This run uses the IHP SG13G2 PDK with a modified .lib file. The gates' delay, capacitance and power values were changed, so the results differ from those of the original IHP SG13G2. The other PDK files (.lef, .gds, wire RC) are unchanged.

===== config.mk =====
export PLATFORM = ihp-sg13g2
export DESIGN_NAME = div_unit_flat
export DESIGN_NICKNAME = d
export VERILOG_FILES = /design/src/rtl/div_pkg.sv /design/src/rtl/div_unit_if.sv /design/src/rtl/div_step.sv /design/src/rtl/div_unit.sv /design/src/flat_wrapper.sv
export SDC_FILE = /design/constraint.sdc
export NUM_CORES = 1
export LEC_CHECK = 0
export BUFFER_PORTS_ARGS = -buffer_cell sg13g2_buf_2
export CORE_MARGIN = 17
export CORE_UTILIZATION = 48
export CTS_BUF_LIST = sg13g2_buf_8
export CTS_CLUSTER_SIZE = 5
export DETAILED_ROUTE_END_ITERATION = 6
export GPL_TIMING_DRIVEN = 0
export LIB_FILES = /design/modified/sg13g2_stdcell_typ_1p20V_25C.lib
export PLACE_DENSITY = 0.64
export SLEW_MARGIN = 20
export SYNTH_ARGS = -nofsm -noshare
export SYNTH_HDL_FRONTEND = slang
export SYNTH_SLANG_ARGS = --single-unit
export TNS_END_PERCENT = 100

===== constraint.sdc =====
create_clock -name clk -period 3.75 [get_ports clk]
set_input_delay 0.375 -clock clk [delete_from_list [all_inputs] [get_ports clk]]
set_output_delay 0.375 -clock clk [all_outputs]
set_load 0.03 [all_outputs]

===== src/rtl/div_pkg.sv =====
// Shared types, sizes and sign helpers for the iterative divider.
package div_pkg;

  localparam int DIV_WIDTH = 32;
  localparam int DIV_ITERS = DIV_WIDTH;
  localparam int DIV_CNT_W = $clog2(DIV_WIDTH) + 1;

  typedef enum logic [1:0] {
    IDLE = 2'd0,
    CALC = 2'd1,
    FIX  = 2'd2,
    DONE = 2'd3
  } div_state_t;

  function automatic logic [DIV_WIDTH-1:0] negate(input logic [DIV_WIDTH-1:0] x);
    return (~x) + DIV_WIDTH'(1);
  endfunction

  // Magnitude of x when treated as signed; 0x80000000 maps to itself.
  function automatic logic [DIV_WIDTH-1:0] abs_val(input logic [DIV_WIDTH-1:0] x,
                                                   input logic              is_signed);
    return (is_signed && x[DIV_WIDTH-1]) ? negate(x) : x;
  endfunction

endpackage


===== src/rtl/div_unit_if.sv =====
// Controller-to-divider bundle: start command, operands, results and status.
interface div_unit_if
  import div_pkg::*;
#(
  parameter int WIDTH = DIV_WIDTH,
  parameter int CNT_W = DIV_CNT_W
);
  // Handshake: load is a one-cycle start pulse, honoured only while the unit
  // is IDLE (busy low); any load while busy, including the done cycle, is
  // dropped. done pulses for exactly one cycle when hi/lo hold the result.
  logic             load;
  logic             is_signed;
  logic [WIDTH-1:0] dividend;
  logic [WIDTH-1:0] divisor;
  logic [WIDTH-1:0] hi;
  logic [WIDTH-1:0] lo;
  logic             busy;
  logic             done;
  logic             div_zero;
  logic [CNT_W-1:0] counter;
  div_state_t       state;

  modport master (
    output load, is_signed, dividend, divisor,
    input  hi, lo, busy, done, div_zero, counter, state
  );

  modport slave (
    input  load, is_signed, dividend, divisor,
    output hi, lo, busy, done, div_zero, counter, state
  );

endinterface


===== src/rtl/div_step.sv =====
// One restoring-division iteration: shift {R,Q} left, subtract D if it fits.
module div_step #(
  parameter int WIDTH = 32
) (
  input  logic [WIDTH-1:0] r,
  input  logic [WIDTH-1:0] q,
  input  logic [WIDTH-1:0] d,
  output logic [WIDTH-1:0] r_next,
  output logic [WIDTH-1:0] q_next
);

  logic [WIDTH:0] r_shift;
  logic           fits;

  // R < D always holds, so the shifted remainder fits in WIDTH+1 bits.
  assign r_shift = {r, q[WIDTH-1]};
  assign fits    = (r_shift >= {1'b0, d});
  assign r_next  = fits ? WIDTH'(r_shift - {1'b0, d}) : r_shift[WIDTH-1:0];
  assign q_next  = {q[WIDTH-2:0], fits};

endmodule


===== src/rtl/div_unit.sv =====
// Iterative restoring divider for MIPS div/divu: quotient to lo, remainder to hi.
// Optional DIV_ZERO_EXC_EN: divide-by-zero skips iterations and raises div_zero.
module div_unit
  import div_pkg::*;
#(
  parameter int WIDTH = DIV_WIDTH,
  parameter int CNT_W = DIV_CNT_W
) (
  input logic       clk,
  input logic       rst,
  div_unit_if.slave bus
);

  div_state_t       state_q, state_d;
  logic [CNT_W-1:0] counter_q;
  logic [WIDTH-1:0] r_q, q_q, d_q;
  logic [WIDTH-1:0] r_nxt, q_nxt;
  logic             q_neg, r_neg;
  logic [WIDTH-1:0] hi_q, lo_q;
`ifdef DIV_ZERO_EXC_EN
  logic             zero_q;
`endif

  div_step #(.WIDTH(WIDTH)) u_step (
    .r      (r_q),
    .q      (q_q),
    .d      (d_q),
    .r_next (r_nxt),
    .q_next (q_nxt)
  );

  always_comb begin
    state_d = state_q;
    case (state_q)
      IDLE: if (bus.load) state_d = CALC;
`ifdef DIV_ZERO_EXC_EN
      CALC: if (zero_q || counter_q == CNT_W'(1)) state_d = FIX;
`else
      CALC: if (counter_q == CNT_W'(1)) state_d = FIX;
`endif
      FIX:  state_d = DONE;
      DONE: state_d = IDLE;
      default: state_d = IDLE;
    endcase
  end

  always_ff @(posedge clk) begin
    if (rst) begin
      state_q   <= IDLE;
      counter_q <= '0;
      r_q       <= '0;
      q_q       <= '0;
      d_q       <= '0;
      q_neg     <= 1'b0;
      r_neg     <= 1'b0;
      hi_q      <= '0;
      lo_q      <= '0;
`ifdef DIV_ZERO_EXC_EN
      zero_q    <= 1'b0;
`endif
    end else begin
      state_q <= state_d;
      case (state_q)
        IDLE: begin
          if (bus.load) begin
            q_q       <= abs_val(bus.dividend, bus.is_signed);
            d_q       <= abs_val(bus.divisor, bus.is_signed);
            r_q       <= '0;
            q_neg     <= bus.is_signed & (bus.dividend[WIDTH-1] ^ bus.divisor[WIDTH-1]);
            r_neg     <= bus.is_signed & bus.dividend[WIDTH-1];
            counter_q <= CNT_W'(DIV_ITERS);
`ifdef DIV_ZERO_EXC_EN
            zero_q    <= (bus.divisor == '0);
`endif
          end
        end
        CALC: begin
`ifdef DIV_ZERO_EXC_EN
          // A zero divisor abandons the iterations and leaves hi/lo untouched.
          if (zero_q) begin
            counter_q <= '0;
          end else begin
            r_q       <= r_nxt;
            q_q       <= q_nxt;
            counter_q <= counter_q - CNT_W'(1);
          end
`else
          r_q       <= r_nxt;
          q_q       <= q_nxt;
          counter_q <= counter_q - CNT_W'(1);
`endif
        end
        FIX: begin
`ifdef DIV_ZERO_EXC_EN
          if (!zero_q) begin
            lo_q <= q_neg ? negate(q_q) : q_q;
            hi_q <= r_neg ? negate(r_q) : r_q;
          end
`else
          lo_q <= q_neg ? negate(q_q) : q_q;
          hi_q <= r_neg ? negate(r_q) : r_q;
`endif
        end
        default: ;
      endcase
    end
  end

  assign bus.hi      = hi_q;
  assign bus.lo      = lo_q;
  assign bus.busy    = (state_q != IDLE);
  assign bus.done    = (state_q == DONE);
  assign bus.counter = counter_q;
  assign bus.state   = state_q;
`ifdef DIV_ZERO_EXC_EN
  assign bus.div_zero = (state_q == DONE) & zero_q;
`else
  assign bus.div_zero = 1'b0;
`endif

endmodule


===== src/flat_wrapper.sv =====
// flat-port wrapper written by rule: the top's interface ports become plain ports
module div_unit_flat import div_pkg::*;
#(
  parameter int WIDTH = DIV_WIDTH,
  parameter int CNT_W = DIV_CNT_W
)
  (clk, rst, bus_load, bus_is_signed, bus_dividend, bus_divisor, bus_hi, bus_lo, bus_busy, bus_done, bus_div_zero, bus_counter, bus_state);
  div_unit_if #(.WIDTH(WIDTH), .CNT_W(CNT_W)) bus_i ();
  input logic clk;
  input logic rst;
  input wire logic [$bits(bus_i.load)-1:0] bus_load;
  input wire logic [$bits(bus_i.is_signed)-1:0] bus_is_signed;
  input wire logic [$bits(bus_i.dividend)-1:0] bus_dividend;
  input wire logic [$bits(bus_i.divisor)-1:0] bus_divisor;
  output wire logic [$bits(bus_i.hi)-1:0] bus_hi;
  output wire logic [$bits(bus_i.lo)-1:0] bus_lo;
  output wire logic [$bits(bus_i.busy)-1:0] bus_busy;
  output wire logic [$bits(bus_i.done)-1:0] bus_done;
  output wire logic [$bits(bus_i.div_zero)-1:0] bus_div_zero;
  output wire logic [$bits(bus_i.counter)-1:0] bus_counter;
  output wire logic [$bits(bus_i.state)-1:0] bus_state;
  assign bus_i.load = bus_load;
  assign bus_i.is_signed = bus_is_signed;
  assign bus_i.dividend = bus_dividend;
  assign bus_i.divisor = bus_divisor;
  assign bus_hi = bus_i.hi;
  assign bus_lo = bus_i.lo;
  assign bus_busy = bus_i.busy;
  assign bus_done = bus_i.done;
  assign bus_div_zero = bus_i.div_zero;
  assign bus_counter = bus_i.counter;
  assign bus_state = bus_i.state;
  div_unit #(.WIDTH(WIDTH), .CNT_W(CNT_W)) u_core (.clk(clk), .rst(rst), .bus(bus_i));
endmodule

===== ihp-sg13g2_excerpts/config.mk =====
# Some lines of ihp-sg13g2/config.mk
# A value set with ?= is a default, which the design's own settings replace.
export DONT_USE_CELLS += \
sg13g2_lgcp_1 \
sg13g2_sighold \
sg13g2_slgcp_1 \
sg13g2_dfrbp_2
export IO_PLACER_V ?= Metal2
export IO_PLACER_H ?= Metal3
export CORE_MARGIN ?= 17.5
export PLACE_DENSITY ?= 0.65
export MIN_ROUTING_LAYER    ?= Metal2
export MAX_ROUTING_LAYER    ?= Metal5

===== ihp-sg13g2_excerpts/tech.lef =====
# Some lines of ihp-sg13g2/lef/sg13g2_tech.lef
LAYER Metal1
  TYPE ROUTING ;
  DIRECTION HORIZONTAL ;
  PITCH 0.42 ;
  WIDTH 0.16 ;
END Metal1
LAYER Metal2
  TYPE ROUTING ;
  DIRECTION VERTICAL ;
  PITCH 0.48 ;
  WIDTH 0.20 ;
END Metal2
LAYER Metal3
  TYPE ROUTING ;
  DIRECTION HORIZONTAL ;
  PITCH 0.42 ;
  WIDTH 0.20 ;
END Metal3
LAYER Metal4
  TYPE ROUTING ;
  DIRECTION VERTICAL ;
  PITCH 0.48 ;
  WIDTH 0.20 ;
END Metal4
LAYER Metal5
  TYPE ROUTING ;
  DIRECTION HORIZONTAL ;
  PITCH 0.42 ;
  WIDTH 0.20 ;
END Metal5
# Some lines of ihp-sg13g2/lef/sg13g2_stdcell.lef
SITE CoreSite
  CLASS CORE ;
  SIZE 0.48 BY 3.78 ;
END CoreSite

===== ihp-sg13g2_excerpts/setRC.tcl =====
# Some lines of ihp-sg13g2/setRC.tcl
# Resistance in kohm and capacitance in pF, per um of wire. Final timing uses extracted values instead.
set_layer_rc -layer Metal2 -resistance 2.53519E-03 -capacitance 1.69121E-04
set_layer_rc -layer Metal3 -resistance 1.54329E-03 -capacitance 1.82832E-04
set_layer_rc -layer Metal4 -resistance 6.31424E-04 -capacitance 1.66454E-04
set_layer_rc -layer Metal5 -resistance 6.84051E-04 -capacitance 8.57431E-05
set_wire_rc -signal -resistance 2.07259E-03 -capacitance 1.73072E-04
set_wire_rc -clock -resistance 2.48603E-03 -capacitance 1.44812E-04

===== ihp-sg13g2_excerpts/modified/cells.lib =====
/* modified .lib (not the original values) */
/* Excerpt of the modified library that the flow read. Cells: for some kinds of gate, the type with
   the most total area after synthesis of run 1. Some cells of the worst setup path after layout of
   run 1 are included. Some of that path's arcs have their delay table, with only the index points
   near the path's slews and loads. Of an arc's conditions, only those that set its delay on the
   path are kept. The other tables are samples, cut to their first index points. Other cells,
   attributes and tables are omitted. */
/* /design/modified/sg13g2_stdcell_typ_1p20V_25C.lib (modified) */
library (sg13g2_stdcell_typ_1p20V_25C) {
  delay_model : table_lookup;
  capacitive_load_unit (1,pf);
  leakage_power_unit : "1pW";
  time_unit : "1ns";
  voltage_unit : "1V";
  nom_voltage : 1.2;
  power_lut_template (POWER_7x7ds1) {
    variable_1 : input_transition_time;
    variable_2 : total_output_net_capacitance;
  }
  lu_table_template (TIMING_DELAY_7x7ds1) {
    variable_1 : input_net_transition;
    variable_2 : total_output_net_capacitance;
  }
  power_lut_template (passive_POWER_7x1ds1) {
    variable_1 : input_transition_time;
  }
  cell (sg13g2_a21oi_1) {
    area : 9.072;
    cell_leakage_power : 45.7908;
    pin (Y) {
      direction : "output";
      function : "!((A1*A2)+B1)";
    }
    pin (A1) {
      direction : "input";
      capacitance : 0.00286322;
      rise_capacitance : 0.00283662;
      fall_capacitance : 0.00288982;
    }
    pin (A2) {
      direction : "input";
      capacitance : 0.00289702;
      rise_capacitance : 0.00294103;
      fall_capacitance : 0.002853;
    }
    pin (B1) {
      direction : "input";
      capacitance : 0.00273438;
      rise_capacitance : 0.00280136;
      fall_capacitance : 0.0026674;
    }
  }
  cell (sg13g2_a221oi_1) {
    area : 14.5152;
    pin (Y) {
      direction : "output";
      function : "!((A1*A2)+(B1*B2)+C1)";
      timing () {
        related_pin : "B1";
        timing_sense : negative_unate;
        timing_type : combinational;
        when : "(A1 * !A2 * B2 * !C1)";
        cell_fall (TIMING_DELAY_7x7ds1) {
          index_1 ("0.174, 0.3294");
          index_2 ("0.001, 0.0234");
          values ( \
            "0.0797941, 0.18058", \
            "0.102722, 0.229375" \
          );
        }
      }
    }
    pin (A1) {
      direction : "input";
      capacitance : 0.00281822;
      rise_capacitance : 0.00279419;
      fall_capacitance : 0.00284226;
    }
    pin (A2) {
      direction : "input";
      capacitance : 0.00285235;
      rise_capacitance : 0.00289822;
      fall_capacitance : 0.00280648;
    }
    pin (B1) {
      direction : "input";
      capacitance : 0.0027783;
      rise_capacitance : 0.0027704;
      fall_capacitance : 0.00278621;
    }
    pin (B2) {
      direction : "input";
      capacitance : 0.00286956;
      rise_capacitance : 0.00293099;
      fall_capacitance : 0.00280814;
    }
    pin (C1) {
      direction : "input";
      capacitance : 0.0027131;
      rise_capacitance : 0.0027867;
      fall_capacitance : 0.00263951;
    }
  }
  cell (sg13g2_and2_1) {
    area : 9.072;
    cell_leakage_power : 104.584;
    pin (X) {
      direction : "output";
      function : "(A*B)";
    }
    pin (A) {
      direction : "input";
      capacitance : 0.00233916;
      rise_capacitance : 0.00234082;
      fall_capacitance : 0.00233748;
    }
    pin (B) {
      direction : "input";
      capacitance : 0.00233323;
      rise_capacitance : 0.00238234;
      fall_capacitance : 0.00228412;
    }
  }
  cell (sg13g2_and4_1) {
    area : 14.5152;
    pin (X) {
      direction : "output";
      function : "(A*B*C*D)";
      timing () {
        related_pin : "B";
        timing_sense : positive_unate;
        timing_type : combinational;
        cell_rise (TIMING_DELAY_7x7ds1) {
          index_1 ("0.0966, 0.174, 0.3294");
          index_2 ("0.001, 0.0234, 0.039");
          values ( \
            "0.183744, 0.281438, 0.3346", \
            "0.211255, 0.310658, 0.364037", \
            "0.253992, 0.356848, 0.410637" \
          );
        }
      }
    }
    pin (A) {
      direction : "input";
      capacitance : 0.00218019;
      rise_capacitance : 0.00216789;
      fall_capacitance : 0.00219249;
    }
    pin (B) {
      direction : "input";
      capacitance : 0.00229613;
      rise_capacitance : 0.00232784;
      fall_capacitance : 0.00226441;
    }
    pin (C) {
      direction : "input";
      capacitance : 0.00229189;
      rise_capacitance : 0.00233217;
      fall_capacitance : 0.00225162;
    }
    pin (D) {
      direction : "input";
      capacitance : 0.00229922;
      rise_capacitance : 0.00234818;
      fall_capacitance : 0.00225025;
    }
  }
  cell (sg13g2_buf_1) {
    area : 7.2576;
    cell_leakage_power : 78.3251;
    pin (X) {
      direction : "output";
      function : "A";
      timing () {
        related_pin : "A";
        timing_sense : positive_unate;
        timing_type : combinational;
        cell_fall (TIMING_DELAY_7x7ds1) {
          index_1 ("0.0186, 0.0966");
          index_2 ("0.039, 0.0648");
          values ( \
            "0.154196, 0.216181", \
            "0.191252, 0.253287" \
          );
        }
      }
    }
    pin (A) {
      direction : "input";
      capacitance : 0.00251236;
      rise_capacitance : 0.00254493;
      fall_capacitance : 0.0024798;
    }
  }
  cell (sg13g2_dfrbpq_1) {
    area : 48.9888;
    cell_leakage_power : 321.625;
    pin (Q) {
      direction : "output";
      function : "IQ";
      timing () {
        related_pin : "CLK";
        timing_sense : non_unate;
        timing_type : rising_edge;
        cell_fall (TIMING_DELAY_7x7ds1) {
          index_1 ("0.0186, 0.0966, 0.174");
          index_2 ("0.001, 0.0234");
          values ( \
            "0.120342, 0.163112", \
            "0.149677, 0.192545", \
            "0.169398, 0.212243" \
          );
        }
      }
    }
    pin (CLK) {
      direction : "input";
      capacitance : 0.00254811;
      rise_capacitance : 0.0027318;
      fall_capacitance : 0.00233379;
      internal_power () {
        rise_power (passive_POWER_7x1ds1) {
          index_1 ("0.0186, 0.0966");
          values ( \
            "0.0141399, 0.0136454" \
          );
        }
      }
    }
    pin (D) {
      direction : "input";
      capacitance : 0.00130605;
      rise_capacitance : 0.00129677;
      fall_capacitance : 0.00131534;
    }
    pin (RESET_B) {
      direction : "input";
      capacitance : 0.00467973;
      rise_capacitance : 0.00468886;
      fall_capacitance : 0.00467211;
    }
    ff (IQ,IQN) {
      clear : "RESET_B'";
      clocked_on : "CLK";
      next_state : "D";
    }
  }
  cell (sg13g2_inv_1) {
    area : 5.4432;
    cell_leakage_power : 23.3112;
    pin (Y) {
      direction : "output";
      function : "!(A)";
      timing () {
        related_pin : "A";
        timing_sense : negative_unate;
        timing_type : combinational;
        cell_rise (TIMING_DELAY_7x7ds1) {
          index_1 ("0.0186, 0.0966");
          index_2 ("0.001, 0.0234");
          values ( \
            "0.0211816, 0.0874438", \
            "0.0410284, 0.1312" \
          );
        }
      }
    }
    pin (A) {
      direction : "input";
      capacitance : 0.00355564;
      rise_capacitance : 0.00361981;
      fall_capacitance : 0.00349148;
    }
  }
  cell (sg13g2_mux2_1) {
    area : 18.144;
    cell_leakage_power : 96.0722;
    pin (X) {
      direction : "output";
      function : "(!S*A0)+(S*A1)";
      timing () {
        related_pin : "A0";
        timing_sense : positive_unate;
        timing_type : combinational;
        cell_rise (TIMING_DELAY_7x7ds1) {
          index_1 ("0.0186, 0.0966");
          index_2 ("0.001, 0.0234");
          values ( \
            "0.068431, 0.1296", \
            "0.0991918, 0.160649" \
          );
        }
      }
    }
    pin (A0) {
      direction : "input";
      capacitance : 0.00336447;
      rise_capacitance : 0.00341584;
      fall_capacitance : 0.00331308;
    }
    pin (A1) {
      direction : "input";
      capacitance : 0.00349038;
      rise_capacitance : 0.00354155;
      fall_capacitance : 0.00343921;
    }
    pin (S) {
      direction : "input";
      capacitance : 0.00611088;
      rise_capacitance : 0.00616687;
      fall_capacitance : 0.00605488;
    }
  }
  cell (sg13g2_nand2_1) {
    area : 7.2576;
    cell_leakage_power : 43.0602;
    pin (Y) {
      direction : "output";
      function : "!(A*B)";
    }
    pin (A) {
      direction : "input";
      capacitance : 0.00357855;
      rise_capacitance : 0.00363027;
      fall_capacitance : 0.00352683;
    }
    pin (B) {
      direction : "input";
      capacitance : 0.00369287;
      rise_capacitance : 0.00383908;
      fall_capacitance : 0.00354665;
    }
  }
  cell (sg13g2_nand4_1) {
    area : 10.8864;
    pin (Y) {
      direction : "output";
      function : "!(A*B*C*D)";
      timing () {
        related_pin : "C";
        timing_sense : negative_unate;
        timing_type : combinational;
        cell_rise (TIMING_DELAY_7x7ds1) {
          index_1 ("0.174, 0.3294");
          index_2 ("0.001, 0.0234");
          values ( \
            "0.102685, 0.219938", \
            "0.13269, 0.290345" \
          );
        }
      }
    }
    pin (A) {
      direction : "input";
      capacitance : 0.00356008;
      rise_capacitance : 0.00359906;
      fall_capacitance : 0.00352108;
    }
    pin (B) {
      direction : "input";
      capacitance : 0.00373282;
      rise_capacitance : 0.00385266;
      fall_capacitance : 0.00361298;
    }
    pin (C) {
      direction : "input";
      capacitance : 0.00375605;
      rise_capacitance : 0.00389164;
      fall_capacitance : 0.00362045;
    }
    pin (D) {
      direction : "input";
      capacitance : 0.00371918;
      rise_capacitance : 0.00387037;
      fall_capacitance : 0.003568;
    }
  }
  cell (sg13g2_nor2_1) {
    area : 7.2576;
    cell_leakage_power : 50.5833;
    pin (Y) {
      direction : "output";
      function : "!(A+B)";
      internal_power () {
        related_pin : "B";
        rise_power (POWER_7x7ds1) {
          index_1 ("0.0186, 0.0966");
          index_2 ("0.001, 0.0234");
          values ( \
            "0.00259791, 0.00308382", \
            "0.00250089, 0.00278923" \
          );
        }
      }
    }
    pin (A) {
      direction : "input";
      capacitance : 0.00386166;
      rise_capacitance : 0.00382547;
      fall_capacitance : 0.00389786;
    }
    pin (B) {
      direction : "input";
      capacitance : 0.00370721;
      rise_capacitance : 0.00380082;
      fall_capacitance : 0.00361358;
    }
  }
  cell (sg13g2_nor4_2) {
    area : 21.7728;
    pin (Y) {
      direction : "output";
      function : "!(A+B+C+D)";
      timing () {
        related_pin : "B";
        timing_sense : negative_unate;
        timing_type : combinational;
        cell_rise (TIMING_DELAY_7x7ds1) {
          index_1 ("0.0186, 0.0966, 0.174");
          index_2 ("0.001, 0.0468, 0.078");
          values ( \
            "0.0968258, 0.3469, 0.514808", \
            "0.119913, 0.371196, 0.53944", \
            "0.134938, 0.390519, 0.559119" \
          );
        }
      }
    }
    pin (A) {
      direction : "input";
      capacitance : 0.00731378;
      rise_capacitance : 0.00722928;
      fall_capacitance : 0.00739826;
    }
    pin (B) {
      direction : "input";
      capacitance : 0.00726079;
      rise_capacitance : 0.00723876;
      fall_capacitance : 0.00728281;
    }
    pin (C) {
      direction : "input";
      capacitance : 0.00720352;
      rise_capacitance : 0.00723919;
      fall_capacitance : 0.00716784;
    }
    pin (D) {
      direction : "input";
      capacitance : 0.00702814;
      rise_capacitance : 0.00726272;
      fall_capacitance : 0.00679356;
    }
  }
  cell (sg13g2_o21ai_1) {
    area : 9.072;
    cell_leakage_power : 51.9224;
    pin (Y) {
      direction : "output";
      function : "!((A1+A2)*B1)";
      timing () {
        related_pin : "A2";
        timing_sense : negative_unate;
        timing_type : combinational;
        cell_rise (TIMING_DELAY_7x7ds1) {
          index_1 ("0.0186, 0.0966");
          index_2 ("0.001, 0.0234");
          values ( \
            "0.0848015, 0.313728", \
            "0.127451, 0.365388" \
          );
        }
      }
    }
    pin (A1) {
      direction : "input";
      capacitance : 0.00293325;
      rise_capacitance : 0.00301384;
      fall_capacitance : 0.00285266;
    }
    pin (A2) {
      direction : "input";
      capacitance : 0.00290632;
      rise_capacitance : 0.00306896;
      fall_capacitance : 0.00274368;
    }
    pin (B1) {
      direction : "input";
      capacitance : 0.00279238;
      rise_capacitance : 0.00287067;
      fall_capacitance : 0.00271409;
    }
  }
  cell (sg13g2_or4_1) {
    area : 14.5152;
    cell_leakage_power : 99.2872;
    pin (X) {
      direction : "output";
      function : "(A+B+C+D)";
      timing () {
        related_pin : "A";
        timing_sense : positive_unate;
        timing_type : combinational;
        cell_rise (TIMING_DELAY_7x7ds1) {
          index_1 ("0.0186, 0.0966");
          index_2 ("0.001, 0.0234");
          values ( \
            "0.091868, 0.18658", \
            "0.150457, 0.24496" \
          );
        }
      }
    }
    pin (A) {
      direction : "input";
      capacitance : 0.00230319;
      rise_capacitance : 0.00231491;
      fall_capacitance : 0.00229147;
    }
    pin (B) {
      direction : "input";
      capacitance : 0.00222246;
      rise_capacitance : 0.0022537;
      fall_capacitance : 0.00219123;
    }
    pin (C) {
      direction : "input";
      capacitance : 0.00219331;
      rise_capacitance : 0.00223868;
      fall_capacitance : 0.00214794;
    }
    pin (D) {
      direction : "input";
      capacitance : 0.00212024;
      rise_capacitance : 0.00221305;
      fall_capacitance : 0.00202743;
    }
  }
  cell (sg13g2_tiehi) {
    area : 7.2576;
    cell_leakage_power : 46.4529;
    pin (L_HI) {
      direction : "output";
      function : "1";
    }
  }
  cell (sg13g2_xnor2_1) {
    area : 14.5152;
    cell_leakage_power : 72.0638;
    pin (Y) {
      direction : "output";
      function : "!(A^B)";
      timing () {
        related_pin : "B";
        timing_sense : positive_unate;
        timing_type : combinational;
        when : "A";
        cell_fall (TIMING_DELAY_7x7ds1) {
          index_1 ("0.0186, 0.0966");
          index_2 ("0.001, 0.0234");
          values ( \
            "0.0582713, 0.132184", \
            "0.084206, 0.160073" \
          );
        }
      }
      internal_power () {
        related_pin : "B";
        rise_power (POWER_7x7ds1) {
          index_1 ("0.0186, 0.0966");
          index_2 ("0.001, 0.0234");
          values ( \
            "0.00588645, 0.00586198", \
            "0.00563693, 0.00575359" \
          );
        }
      }
    }
    pin (A) {
      direction : "input";
      capacitance : 0.00640884;
      rise_capacitance : 0.00644668;
      fall_capacitance : 0.006371;
    }
    pin (B) {
      direction : "input";
      capacitance : 0.00580067;
      rise_capacitance : 0.00582496;
      fall_capacitance : 0.00577639;
    }
  }
}

Results with the modified .lib:
# Yosys cells after proc, flatten, opt, wreduce, memory -nomap -nowiden
# Index checks and enable logic that the tools add are counted.
# classes
n_addsub,6
magnitude_cmp,1
eq_ne,6
muxes,14
bitwise_logic,7
n_reduce_logical,8
# op_table
operator,count
2-to-1 mux 32 bit,7
adder 32 x 1 -> 32 bit (second input constant),4
inverter 32 bit,4
one-hot mux 32 bit (2 select lines),2
greater-or-equal comparator 33 x 32 -> 1 bit,1
subtractor 32 bit,1
one-hot mux 6 bit (2 select lines),1
one-hot mux 2 bit (4 select lines),1
equality test 6 x 1 -> 1 bit (second input constant),1
2-to-1 mux 6 bit,1
AND reduction 2 bit,3
subtractor 6 x 1 -> 6 bit (second input constant),1
equality test 2 bit (second input constant),2
2-to-1 mux 2 bit,2
nonzero test 2 bit,2
bitwise AND 1 bit,2
equality test 2 x 1 -> 1 bit (second input constant),1
logical AND 1 bit,2
zero test 2 bit,1
inequality test 2 x 1 -> 1 bit (second input constant),1
inequality test 2 bit (second input constant),1
bitwise XOR 1 bit,1
# totals
register_bits,170
input_bits,68
word_cells,51

# Longest topological paths before layout
# Gate-level depths: netlist of run 1.
# depth
ltp_word,5
mapped_depth,16
depth_no_buf,12

# Hierarchy
# Synthesis of run 1 repeated with hierarchy kept, for this count alone.
# unflattened
cells_unflattened,1783
area_unflattened_um2,24430.4
# by_module_without_submodules
module,instances,cells_per_inst,area_per_inst_um2
div_unit,1,1308,19428.2
div_step,1,475,5002.2

# Least setup slack after synthesis of run 1
# No wires, ideal clock.
# synth_path
path_type,input port to flip-flop
startpoint,in bus_divisor[0]
endpoint,reg u_core.d_q[30]
setup_ns,0.095
arrival_time_ns,2.406
required_ns,3.655
path_slack_ns,1.249
stages,13
path_buffers,1
cell_sequence,nor4_2 > and4_1 > buf_2 > nand4_1 > nor4_2 > nand3b_1 > or4_1 > nor3_2 > nand3b_1 > nor2_1 > nor2_1 > xnor2_1 > a21oi_1
# synth_via
elab_chain_cells,3
# synth_rtl
element,line_no,rtl
start: declaration,flat_wrapper.sv:14,input wire logic [$bits(bus_i.divisor)-1:0] bus_divisor;
inverter 32 bit,div_pkg.sv:16,return (~x) + DIV_WIDTH'(1);
adder 32 x 1 -> 32 bit,div_pkg.sv:16,
2-to-1 mux 32 bit,div_pkg.sv:22,return (is_signed && x[DIV_WIDTH-1]) ? negate(x) : x;
end signal: assignment,div_unit.sv:67,"d_q <= abs_val(bus.divisor, bus.is_signed);"
end: declaration,div_unit.sv:16,"logic [WIDTH-1:0] r_q, q_q, d_q;"
# No other way between the ends.
# A chain may end at the register's enable or synchronous reset.

# Worst setup path after layout of run 1
# layout_path
startpoint,reg u_core.r_q[0]
endpoint,reg u_core.r_q[25]
# layout_via
elab_chain_cells,3
word_cells_on_any_way,4
# layout_rtl
element,line_no,rtl
start: declaration,div_unit.sv:16,
start signal: assignment,div_unit.sv:88,r_q <= r_nxt;
subtractor 32 bit or greater-or-equal comparator 33 x 32 -> 1 bit (tied branches),"div_step.sv:18, div_step.sv:17",
2-to-1 mux 32 bit (*),div_step.sv:18,"assign r_next = fits ? WIDTH'(r_shift - {1'b0, d}) : r_shift[WIDTH-1:0];"
one-hot mux 32 bit (2 select lines) (*),div_unit.sv:63,case (state_q)
# Every way passes the cells marked *; elsewhere a longest branch is shown, timed or not.

# Cells and area after synthesis of run 1, for the excerpt's cell types
# synth_cell_usage
cell_type,count,total_area_um2
dfrbpq_1,170,8328.1
xnor2_1,154,2235.3
nor2_1,239,1734.6
o21ai_1,136,1233.8
nand2_1,153,1110.4
a21oi_1,107,970.7
buf_1,114,827.4
inv_1,57,310.3
a221oi_1,18,261.3
or4_1,11,159.7
nand4_1,11,119.8
and2_1,13,117.9
nor4_2,5,108.9
and4_1,5,72.6
mux2_1,1,18.1
tiehi,1,7.3
types not in the excerpt (18),341,3627.5
all cells,1536,21243.5

# Worst setup path after layout of run 1, arc by arc
# Loads are pin plus wire capacitance. Wire resistance can move a delay away from a plain table lookup.
# layout_path_start
path_type,flip-flop to flip-flop
launch_clock_arrival_ns,0.3432
# layout_path_arcs
cell_type,arc,edge_in_out,input_wire_delay_ns,input_transition_ns,load_cap_pF,cell_delay_ns,t_out_ns
dfrbpq_1,CLK->Q,rise->fall,0.0000,0.0268,0.0123,0.1449,0.4881
buf_8,A->X,fall->fall,0.0002,0.0359,0.0136,0.0818,0.5700
buf_1,A->X,fall->fall,0.0000,0.0229,0.0516,0.1856,0.7556
nand2b_1,A_N->Y,fall->fall,0.0010,0.1770,0.0074,0.1773,0.9339
o21ai_1,A2->Y,fall->rise,0.0001,0.0737,0.0134,0.2453,1.1792
o21ai_1,A2->Y,rise->fall,0.0001,0.2390,0.0203,0.2875,1.4668
nand4_1,C->Y,fall->rise,0.0003,0.2266,0.0172,0.2074,1.6746
and4_1,B->X,rise->rise,0.0004,0.1566,0.0036,0.2163,1.8913
buf_2,A->X,rise->rise,0.0000,0.0494,0.0283,0.1217,2.0130
nor3_2,B->Y,rise->fall,0.0003,0.0729,0.0092,0.0516,2.0649
o21ai_1,A2->Y,fall->rise,0.0001,0.0572,0.0137,0.2386,2.3037
a221oi_1,B1->Y,rise->fall,0.0001,0.2417,0.0079,0.1244,2.4282
nor4_2,B->Y,fall->rise,0.0000,0.0980,0.0410,0.3396,2.7679
buf_8,A->X,rise->rise,0.0004,0.3547,0.0281,0.1831,2.9514
buf_1,A->X,rise->rise,0.0004,0.0453,0.0760,0.2948,3.2466
nor2_1,A->Y,rise->fall,0.0012,0.3377,0.0077,0.1138,3.3617
xnor2_1,B->Y,fall->fall,0.0001,0.0785,0.0040,0.0882,3.4499
o21ai_1,A2->Y,fall->rise,0.0000,0.0496,0.0027,0.1191,3.5690
# layout_path_end
arrival_time_ns,3.5690
required_ns,3.9781
path_slack_ns,0.4090

Results with the modified .lib:
==> flow_metrics.tcl, run 1 <==
set metrics [dict create \
    status "finished with violations" \
    violations "fanout limit" \
    clkPwrFrac 0.311 \
    clock_skew_ns 0.0109 \
    min_from "bus_divisor[22]" \
    cts_resized 0 \
    grt_first_pass_wirelength_um 81700 \
    fmax_ghz 0.299 \
    htreeDepth 5 \
    stdcell_area_sq_um 25500 \
    final_max_slew_viol_count 0 \
    globalplace.congestion 0.540 \
    finalCriticalPeriod_ns 3.34 \
    synth_top_area_share 0.392 \
    yosysSeqAreaShare 0.392 \
    swShare 0.184 \
    finalSetupTns_ns 0 \
    overflow 0 \
    num-fill-cells 2512 \
    ys_types 34 \
    yosysMostFrequentCell "nor2_1" \
    num_vias 11600 \
    finalWorstSetupSlack_ns 0.409 \
    cts_buffer_depth 3 \
    cts_setup_buffers 0 \
    post_synth.cell_area_avg_sq_um 13.8 \
    num_tap_cells 0 \
    instances_no_fill 1983 \
    wire_per_inst_um 27.5 \
    grt_setup_unrepaired "false" \
    cts_sinks 170 \
    p_per_area_nw_per_um2 226 \
    drtAntennaViolNets 0 \
    dp.cells 1924 \
    antenna_cells 0 \
    cp.arrival_ns 3.57 \
    syn_inst 1536 \
    drcViolationCount 0 \
    io_pins 143 \
    fin_crit_sh 0.891 \
    drt_iter0_drc 708 \
    final_core_util 0.585 \
    synth_comb_area_leader "simple AND/OR/NAND/NOR gates" \
    worst_slew_pin_slew_ns 0.510 \
    dr.pass1.iters 4 \
    start_util 0.487 \
    maxCapViolCount 0 \
    grt_max_degree 17 \
    hold_viol 0 \
    die-height_um 244 \
    slew-limit-headroom 0.797 \
    root_buffer "buf_8" \
    p_leak_nw 917 \
    power_frac_seq 0.577 \
    synthTopCellsByArea "dfrbpq_1, xnor2_1, nor2_1" \
    numPortBuffers 139 \
    synth_xor_area_frac 0.132 \
    hold_depth 3 \
    hold_buffers 0 \
    cts_made_buffers 49 \
    setup_viol 0 \
    synthFlopType "dfrbpq_1" \
    dp_hpwl_um 44100 \
    dp_slack_ns 0.153 \
    synth.mux.area_fraction 0.000854 \
    track_usage 0.121 \
    ir_drop_mv 4.35 \
    fp.dieW_um 244 \
    core-area_sq_um 43600 \
    cts.clk_slew.worst_paths_ns 0.03 \
    pwr-share-comb 0.112 \
    reg2regPathDepth 17 \
    antenna_found_initial 0 \
    synth_common_cells "nor2_1, dfrbpq_1, xnor2_1" \
    switchingPower_mw 1.06 \
    grt_pass1_vias 11400 \
    crit_start "u_core.r_q[0]" \
    worstPathMaxFanout 8 \
    yosysTopAreaCell "dfrbpq_1" \
    die_area_sq_um 59700 \
    synth-seq-cells 170 \
    fp-row-count 55 \
    cp-start-kind "register" \
    nNetsFinal 2043 \
    hold_path.class "in -> reg" \
    drt_wl_total_um 54500 \
    worstSkewPairLatency_ns 0.35 \
    endpoint_kind "register" \
    path_class "reg -> reg" \
    yosysWarningCount 1 \
    fanout_violations 1 \
    intPower_mw 4.70 \
    cts_tree "built" \
    yosys.area_share.simple 0.269 \
    worstPathRequired_ns 3.98 \
    hold_slack_ns 0.240 \
    synth_compound_area_frac 0.140 \
    placedInstanceArea_sq_um 24300 \
    vias_per_cell 5.83 \
    r2r-start "u_core.r_q[0]" \
    total_power_mw 5.76 \
    syn-cell-area_sq_um 21200 \
    drive_gt1_frac 0.110 \
    area_growth_syn_to_layout_pct 20.1 \
]
==> flip-flops by register name, indices dropped and copies added, names as in the netlist <==
name and flops:
u_core.q_q 32, u_core.bus.lo 32, u_core.r_neg 1, u_core.q_neg 1, u_core.bus.state 2, u_core.bus.counter 6
u_core.bus.hi 32, u_core.r_q 32, u_core.d_q 32
==> metal layers <==
metal | wire length [um] | vias up | GRT usage
Metal1 | - | 5948 | -
Metal2 | 28500 | 5287 | 0.302
Metal3 | 23100 | 326 | 0.185
Metal4 | 2820 | 8 | 0.00989
Metal5 | 126 | - | 0
==> kinds of logic (layout without fill, tap and decap cells) <==
logic type,count (synthesis),count (layout)
mux,1,1
xor+xnor,193,193
buf+inv,189,467
flops,170,170
simple gates,675,675
compound gates,306,306
other cells,2,171
==> critical path, cell delays in order, from the launching register on <==
cell and delay, ns:
dfrbpq_1 0.14, buf_8 0.08, buf_1 0.19, nand2b_1 0.18, o21ai_1 0.25, o21ai_1 0.29, nand4_1 0.21, and4_1 0.22
buf_2 0.12, nor3_2 0.05, o21ai_1 0.24, a221oi_1 0.12, nor4_2 0.34, buf_8 0.18, buf_1 0.29, nor2_1 0.11
xnor2_1 0.09, o21ai_1 0.12
==> power groups by stage <==
stage | Combinational [mW] | Clock (mW) | Sequential [mW]
final | 0.643 | 1.79 | 3.32
after global placement | 0.594 | 0 | 3.35
after floorplan | 0.403 | 0 | 3.36
after detailed placement | 0.633 | 0 | 3.35
after CTS | 0.637 | 1.81 | 3.32
after global routing | 0.709 | 1.89 | 3.33
==> path summary, 6_finish.rpt <==
check,to,slack [ns]
worst max register to register,u_core.r_q[25],0.41
worst min register to register,u_core.bus.hi[27],0.24
worst max-delay path,u_core.r_q[25],0.41
worst min-delay path,u_core.d_q[22],0.24
==> layout make-up <==
class | instances | area [sq um] | share of cell area
Clock buffer | 49 | 1160 | 0.0453
Buffer | 132 | 1090 | 0.0426
Multi-Input combinational cell | 1175 | 11500 | 0.451
Clock inverter | 10 | 54.4 | 0.00213
Sequential cell | 170 | 8330 | 0.326
Timing Repair Buffer | 219 | 1840 | 0.0722
Inverter | 57 | 310 | 0.0122
Tie cell | 171 | 1240 | 0.0486
==> cell usage in the layout, fill, tap and decap left out, types with 6 or more instances in the layout <==
cell type  netlist  routed
nor2_1         239     239
buf_1          114     194
dfrbpq_1       170     170
tiehi            1     170
xnor2_1        154     154
nand2_1        153     153
buf_2            7     146
o21ai_1        136     136
a21oi_1        107     107
nor3_1          86      86
inv_1           57      67
buf_8            4      53
nand2b_1        47      47
xor2_1          39      39
a22oi_1         35      35
nor2b_1         34      34
nor4_1          18      18
a221oi_1        18      18
or2_1           17      17
nand3_1         15      15
and2_1          13      13
or4_1           11      11
nand4_1         11      11
a21o_1          10      10
or3_1            8       8
buf_4            7       7
nor3_2           6       6
Note: power is estimated with default switching activity, not from simulation.
==> run 2: changes to the inputs <==
--- a/config.mk
+++ b/config.mk
@@ -11,7 +11,6 @@
 export CTS_BUF_LIST = sg13g2_buf_8
 export CTS_CLUSTER_SIZE = 5
 export DETAILED_ROUTE_END_ITERATION = 6
-export GPL_TIMING_DRIVEN = 0
 export LIB_FILES = /design/modified/sg13g2_stdcell_typ_1p20V_25C.lib
 export PLACE_DENSITY = 0.64
 export SLEW_MARGIN = 20
==> constraint.sdc (replaced) <==
create_clock -name clk -period 3.75 [get_ports clk]
set_input_delay 0.375 -clock clk [delete_from_list [all_inputs] [get_ports clk]]
set_output_delay 0.375 -clock clk [all_outputs]
set_load 0.05 [all_outputs]
Results with the modified .lib:
==> flow_metrics.tcl, run 2 (synthesized netlist as in run 1, its figures left out) <==
set metrics [dict create \
    status "finished with violations" \
    violations "fanout limit" \
    drtAntennaViolNets 0 \
    dr.pass1.iters 4 \
    die_area_sq_um 59700 \
    htreeDepth 5 \
    drive_gt1_frac 0.109 \
    cts_setup_buffers 0 \
    drt_wl_total_um 44600 \
    root_buffer "buf_8" \
    die-height_um 244 \
    grt_pass1_vias 11000 \
    clock_skew_ns 0.0112 \
    cts.clk_slew.worst_paths_ns 0.03 \
    path_delay_family "simple AND/OR/NAND/NOR gates" \
    worstSkewPairLatency_ns 0.35 \
    cp.arrival_ns 3.31 \
    track_usage 0.100 \
    fp-row-count 55 \
    maxCapViolCount 0 \
    cts_sinks 170 \
    antenna_cells 0 \
    core-area_sq_um 43600 \
    wire_per_inst_um 23.7 \
    nNetsFinal 1939 \
    slew-limit-headroom 0.799 \
    layout_commonest_cell "nor2_1" \
    num-fill-cells 2557 \
    dp_hpwl_um 35700 \
    fmax_ghz 0.324 \
    worst_path_max_delay_cell "nor4_2" \
    most-common-layout-cells "nor2_1, dfrbpq_1, tiehi" \
    hold_buffers 0 \
    cp-start-kind "register" \
    num_tap_cells 0 \
    overflow 0 \
    fp.dieW_um 244 \
    grt_first_pass_wirelength_um 70800 \
    numPortBuffers 141 \
    worstPathRequired_ns 3.98 \
    grt_max_degree 17 \
    hold_viol 0 \
    finalSetupTns_ns 0 \
    hold_path.class "in -> reg" \
    path_cells "buf_1, nand2b_1, o21ai_1, o21ai_1, nand4_1, and4_1, nor3_2, o21ai_1, a221oi_1, nor4_2, buf_2, buf_2, nor2_1, xnor2_1, o21ai_1" \
    path_class "reg -> reg" \
    vias_per_cell 5.67 \
    max_stage_delay_ns 0.31 \
    cts_resized 0 \
    fanout_violations 1 \
    placedInstanceArea_sq_um 23400 \
    stdcell_area_sq_um 24600 \
    cpMostUsedCell "o21ai_1" \
    critPathBufInv 3 \
    start_util 0.487 \
    drt_iter0_drc 542 \
    cts_made_buffers 49 \
    drcViolationCount 0 \
    setup_viol 0 \
    p_leak_nw 958 \
    p_per_area_nw_per_um2 231 \
    area_growth_syn_to_layout_pct 16.0 \
    globalplace.congestion 0.552 \
    worst_slew_pin_slew_ns 0.504 \
    cts_buffer_depth 3 \
    io_pins 143 \
    num_vias 10700 \
    ir_drop_mv 3.16 \
    antenna_found_initial 0 \
    cts_tree "built" \
    fin_crit_sh 0.823 \
    endpoint_kind "register" \
    dr_wl_metal4_um 859 \
    drt-metal2-wl_um 24400 \
    final_max_slew_viol_count 0 \
    finalCriticalPeriod_ns 3.09 \
    wl_metal3_um 19300 \
    worstPathMaxFanout 8 \
    grt_setup_unrepaired "false" \
]
## run 2: cell types whose count changed in the layout (fill, tap and decap cells not counted)
cell,before,now
buf_1,194,104
buf_2,146,143
buf_4,7,0
buf_8,53,49
## run 2: power by group
group | switching, mW | internal [mW]
registers | 0.0695 | 3.27
logic | 0.366 | 0.210
clock network | 0.582 | 1.20
total | 1.02 | 4.68
## run 2: per-stage QoR
stage / total power, mW / instances / utilization / hold slack (ns) / setup slack (ns)
2_1_floorplan: 3.77 / 1705 / - / 0.242 / 1.25
3_3_place_gp: 3.93 / 1820 / 0.537 / 0.240 / 0.681
3_5_place_dp: 3.94 / 1820 / 0.537 / 0.246 / 0.653
4_1_cts: 5.72 / 1879 / 0.565 / 0.195 / 0.671
5_1_grt: 5.88 / 1879 / 0.565 / 0.188 / 0.382
6_report: 5.70 / 1879 / 0.565 / 0.213 / 0.665
## run 2: path summary, 6_finish.rpt
kind / from / slack [ns] / to / cells after the start
max: u_core.r_q[0] / 0.66 / u_core.r_q[6] / 15
min: rst / 0.21 / u_core.r_neg / 2
max reg2reg: u_core.r_q[0] / 0.66 / u_core.r_q[6] / 15
min reg2reg: u_core.bus.hi[8] / 0.25 / u_core.bus.hi[8] / 2
## run 2: cell type report
cell class | instances | area, sq um | share of cell area
timing repair buffer | 247 | 2050 | 0.0833
sequential | 170 | 8330 | 0.338
clock inverter | 10 | 54.4 | 0.00221
inverter | 57 | 310 | 0.0126
multi-input combinational | 1175 | 11500 | 0.467
clock buffer | 49 | 1160 | 0.0469
tie | 171 | 1240 | 0.0504
## run 2: metal layers
metal   share of wire  up-vias  global-route usage
Metal3           0.43      153               0.157
Metal2           0.55     4769               0.254
Metal1              -     5738                   -
Metal5              0        -                   0
Metal4          0.019        0                   0
==> run 3: changes to the inputs <==
--- a/config.mk
+++ b/config.mk
@@ -5,6 +5,7 @@
 export SDC_FILE = /design/constraint.sdc
 export NUM_CORES = 1
 export LEC_CHECK = 0
+export ABC_AREA = 1
 export BUFFER_PORTS_ARGS = -buffer_cell sg13g2_buf_2
 export CORE_MARGIN = 17
 export CORE_UTILIZATION = 48
==> constraint.sdc (replaced) <==
create_clock -name clk -period 3.1 [get_ports clk]
set_input_delay 0.31 -clock clk [delete_from_list [all_inputs] [get_ports clk]]
set_output_delay 0.31 -clock clk [all_outputs]
set_load 0.05 [all_outputs]
Results with the modified .lib:
==> flow_metrics.tcl, run 3 <==
set metrics [dict create \
    overflow 0 \
    path_delay_family "simple AND/OR/NAND/NOR gates" \
    dp_hpwl_um 32900 \
    wire_per_inst_um 20.7 \
    hold_slack_ns 0.158 \
    grt_setup_unrepaired "true" \
    worst_path_max_delay_cell "dfrbpq_2" \
    fp-row-count 55 \
    finalWorstSetupSlack_ns 0.00488 \
    register_area_sq_um 8340 \
    worstSkewPairLatency_ns 0.35 \
    dr.pass1.iters 5 \
    area_growth_syn_to_layout_pct 18.4 \
    synth_common_cells "nor2_1, a21oi_1, inv_1" \
    worstPathRequired_ns 3.35 \
    fin_crit_sh 0.998 \
    status "finished with violations" \
    num-fill-cells 2599 \
    max_stage_delay_ns 0.16 \
    violations "fanout limit" \
    ys_types 35 \
    worst_slew_pin_slew_ns 0.481 \
    ir_drop_mv 20.9 \
    antenna_found_initial 0 \
    synth_xor_area_frac 0.0947 \
    grt_first_pass_wirelength_um 65800 \
    fmax_ghz 0.323 \
    syn_inst 1571 \
    yosysMostFrequentCell "nor2_1" \
    grt_max_degree 17 \
    switchingPower_mw 3.64 \
    p_per_area_nw_per_um2 456 \
    track_usage 0.0914 \
    die_area_sq_um 59900 \
    multi_input_area_sq_um 10800 \
    hold_viol 0 \
    synth-seq-cells 170 \
    synth_compound_area_frac 0.162 \
    post_synth.cell_area_avg_sq_um 13.6 \
    instances_no_fill 2025 \
    root_buffer "buf_8" \
    dp_slack_ns -0.110 \
    yosysTopAreaCell "dfrbpq_1" \
    clock_skew_ns 0.0106 \
    slew-limit-headroom 0.808 \
    swShare 0.316 \
    vias_per_cell 5.25 \
    finalSetupTns_ns 0 \
    synthTopCellsByArea "dfrbpq_1, nor2_1, a21oi_1" \
    maxCapViolCount 0 \
    start_util 0.488 \
    synth.mux.area_fraction 0 \
    nNetsFinal 2085 \
    cts_tree "built" \
    cpMostUsedCell "buf_1" \
    drt_wl_total_um 41900 \
    worstPathMaxFanout 4 \
    num_tap_cells 0 \
    syn-cell-area_sq_um 21300 \
    core-area_sq_um 43700 \
    intPower_mw 7.86 \
    antenna_cells 0 \
    pwr-share-comb 0.414 \
    finalCriticalPeriod_ns 3.10 \
    cts_made_buffers 49 \
    fanout_violations 1 \
    endpoint_kind "register" \
    numPortBuffers 141 \
    globalplace.congestion 0.538 \
    most-common-layout-cells "nor2_1, a21oi_1, inv_1" \
    cts_sinks 170 \
    yosys.area_share.simple 0.245 \
    cp-start-kind "register" \
    hold_buffers 0 \
    drcViolationCount 0 \
    htreeDepth 5 \
    io_pins 143 \
    fp.dieW_um 245 \
    drtAntennaViolNets 0 \
    synthFlopType "dfrbpq_1" \
    path_class "reg -> reg" \
    drive_gt1_frac 0.155 \
    grt_pass1_vias 10600 \
    synth_comb_area_leader "simple AND/OR/NAND/NOR gates" \
    min_from "bus_divisor[30]" \
    die-height_um 245 \
    final_max_slew_viol_count 0 \
    crit_start "u_core.q_q[1]" \
    cts.clk_slew.worst_paths_ns 0.03 \
    layout_commonest_cell "nor2_1" \
    total_power_mw 11.5 \
    cts_buffer_depth 3 \
    critPathBufInv 17 \
    power_frac_seq 0.399 \
    cp.arrival_ns 3.34 \
    clkPwrFrac 0.187 \
    yosysWarningCount 1 \
    dp.cells 1914 \
    hold_path.class "in -> reg" \
    num_vias 10600 \
    synth_top_area_share 0.391 \
    p_leak_nw 925 \
    r2r-start "u_core.q_q[1]" \
    setup_viol 0 \
    drt_iter0_drc 452 \
    yosysSeqAreaShare 0.391 \
]
-- run 3: changes by cell type after synthesis, moves of 27 or more --
cell      previous run  this run
nand2_1            153        64
buf_8                4        33
a21oi_1            107       257
xnor2_1            154       113
nand2b_1            47        20
inv_1               57       174
o21ai_1            136         9
a22oi_1             35        70
buf_1              114        47
nor3_1              86        11
nor2_1             239       409
-- run 3: area by class of cell --
type / instances / share of cell area
multi-input combinational: 1126 / 0.426
sequential: 170 / 0.330
timing repair buffer: 315 / 0.105
tie: 171 / 0.0492
clock buffer: 49 / 0.0458
inverter: 184 / 0.0413
clock inverter: 10 / 0.00216
-- run 3: layer usage --
layer | vias up | routed length, um | global-route usage
Metal1 | 5859 | - | -
Metal3 | 193 | 17700 | 0.145
Metal2 | 4586 | 23100 | 0.227
Metal4 | 0 | 1130 | 0.00183
Metal5 | - | 0 | 0
-- run 3: tightest hold or removal path, delay by kind of cell --
kind	cells	cell delay (ns)
buffers and inverters	1	0.07
AOI/OAI and AO/OA	1	0.04
xor gates and xnor gates	1	0.06
-- run 3: kinds of logic (layout without fill, tap and decap cells) --
| kind of cell | after synthesis | count (layout) |
|---|---|---|
| buffers and inverters | 273 | 558 |
| other | 2 | 171 |
| XOR/XNOR | 139 | 139 |
| AO/OA/AOI/OAI | 355 | 355 |
| AND/OR/NAND/NOR | 632 | 632 |
| flip-flops | 170 | 170 |
-- run 3: final timing paths --
kind	slack [ns]	cells past startpoint	to
worst max-delay path	0.005	33	u_core.bus.lo[15]
worst min-delay path	0.16	3	u_core.d_q[30]
worst max register to register	0.005	33	u_core.bus.lo[15]
worst min register to register	0.24	2	u_core.bus.hi[16]
-- run 3: power groups by stage --
stage	sequential [mW]	combinational (mW)	clock, mW
after floorplan	4.65	3.69	0
after global placement	4.62	4.26	0
after detailed placement	4.63	4.31	0
after CTS	4.59	4.34	2.17
after global routing	4.63	5.24	2.28
final	4.59	4.76	2.15
-- run 3: per-stage QoR --
step                      cell area, sq um   util
after floorplan                      22500      -
after global placement               23500  0.538
after detailed placement             23500  0.538
after CTS                            24700  0.566
after global routing                 25200  0.578
final                                25200  0.578
-- run 3: timing repair --
item / in CTS / in global routing
setup buffers: 0 / 52
setup endpoints to repair: 0 / 44
resized for setup: 0 / 27
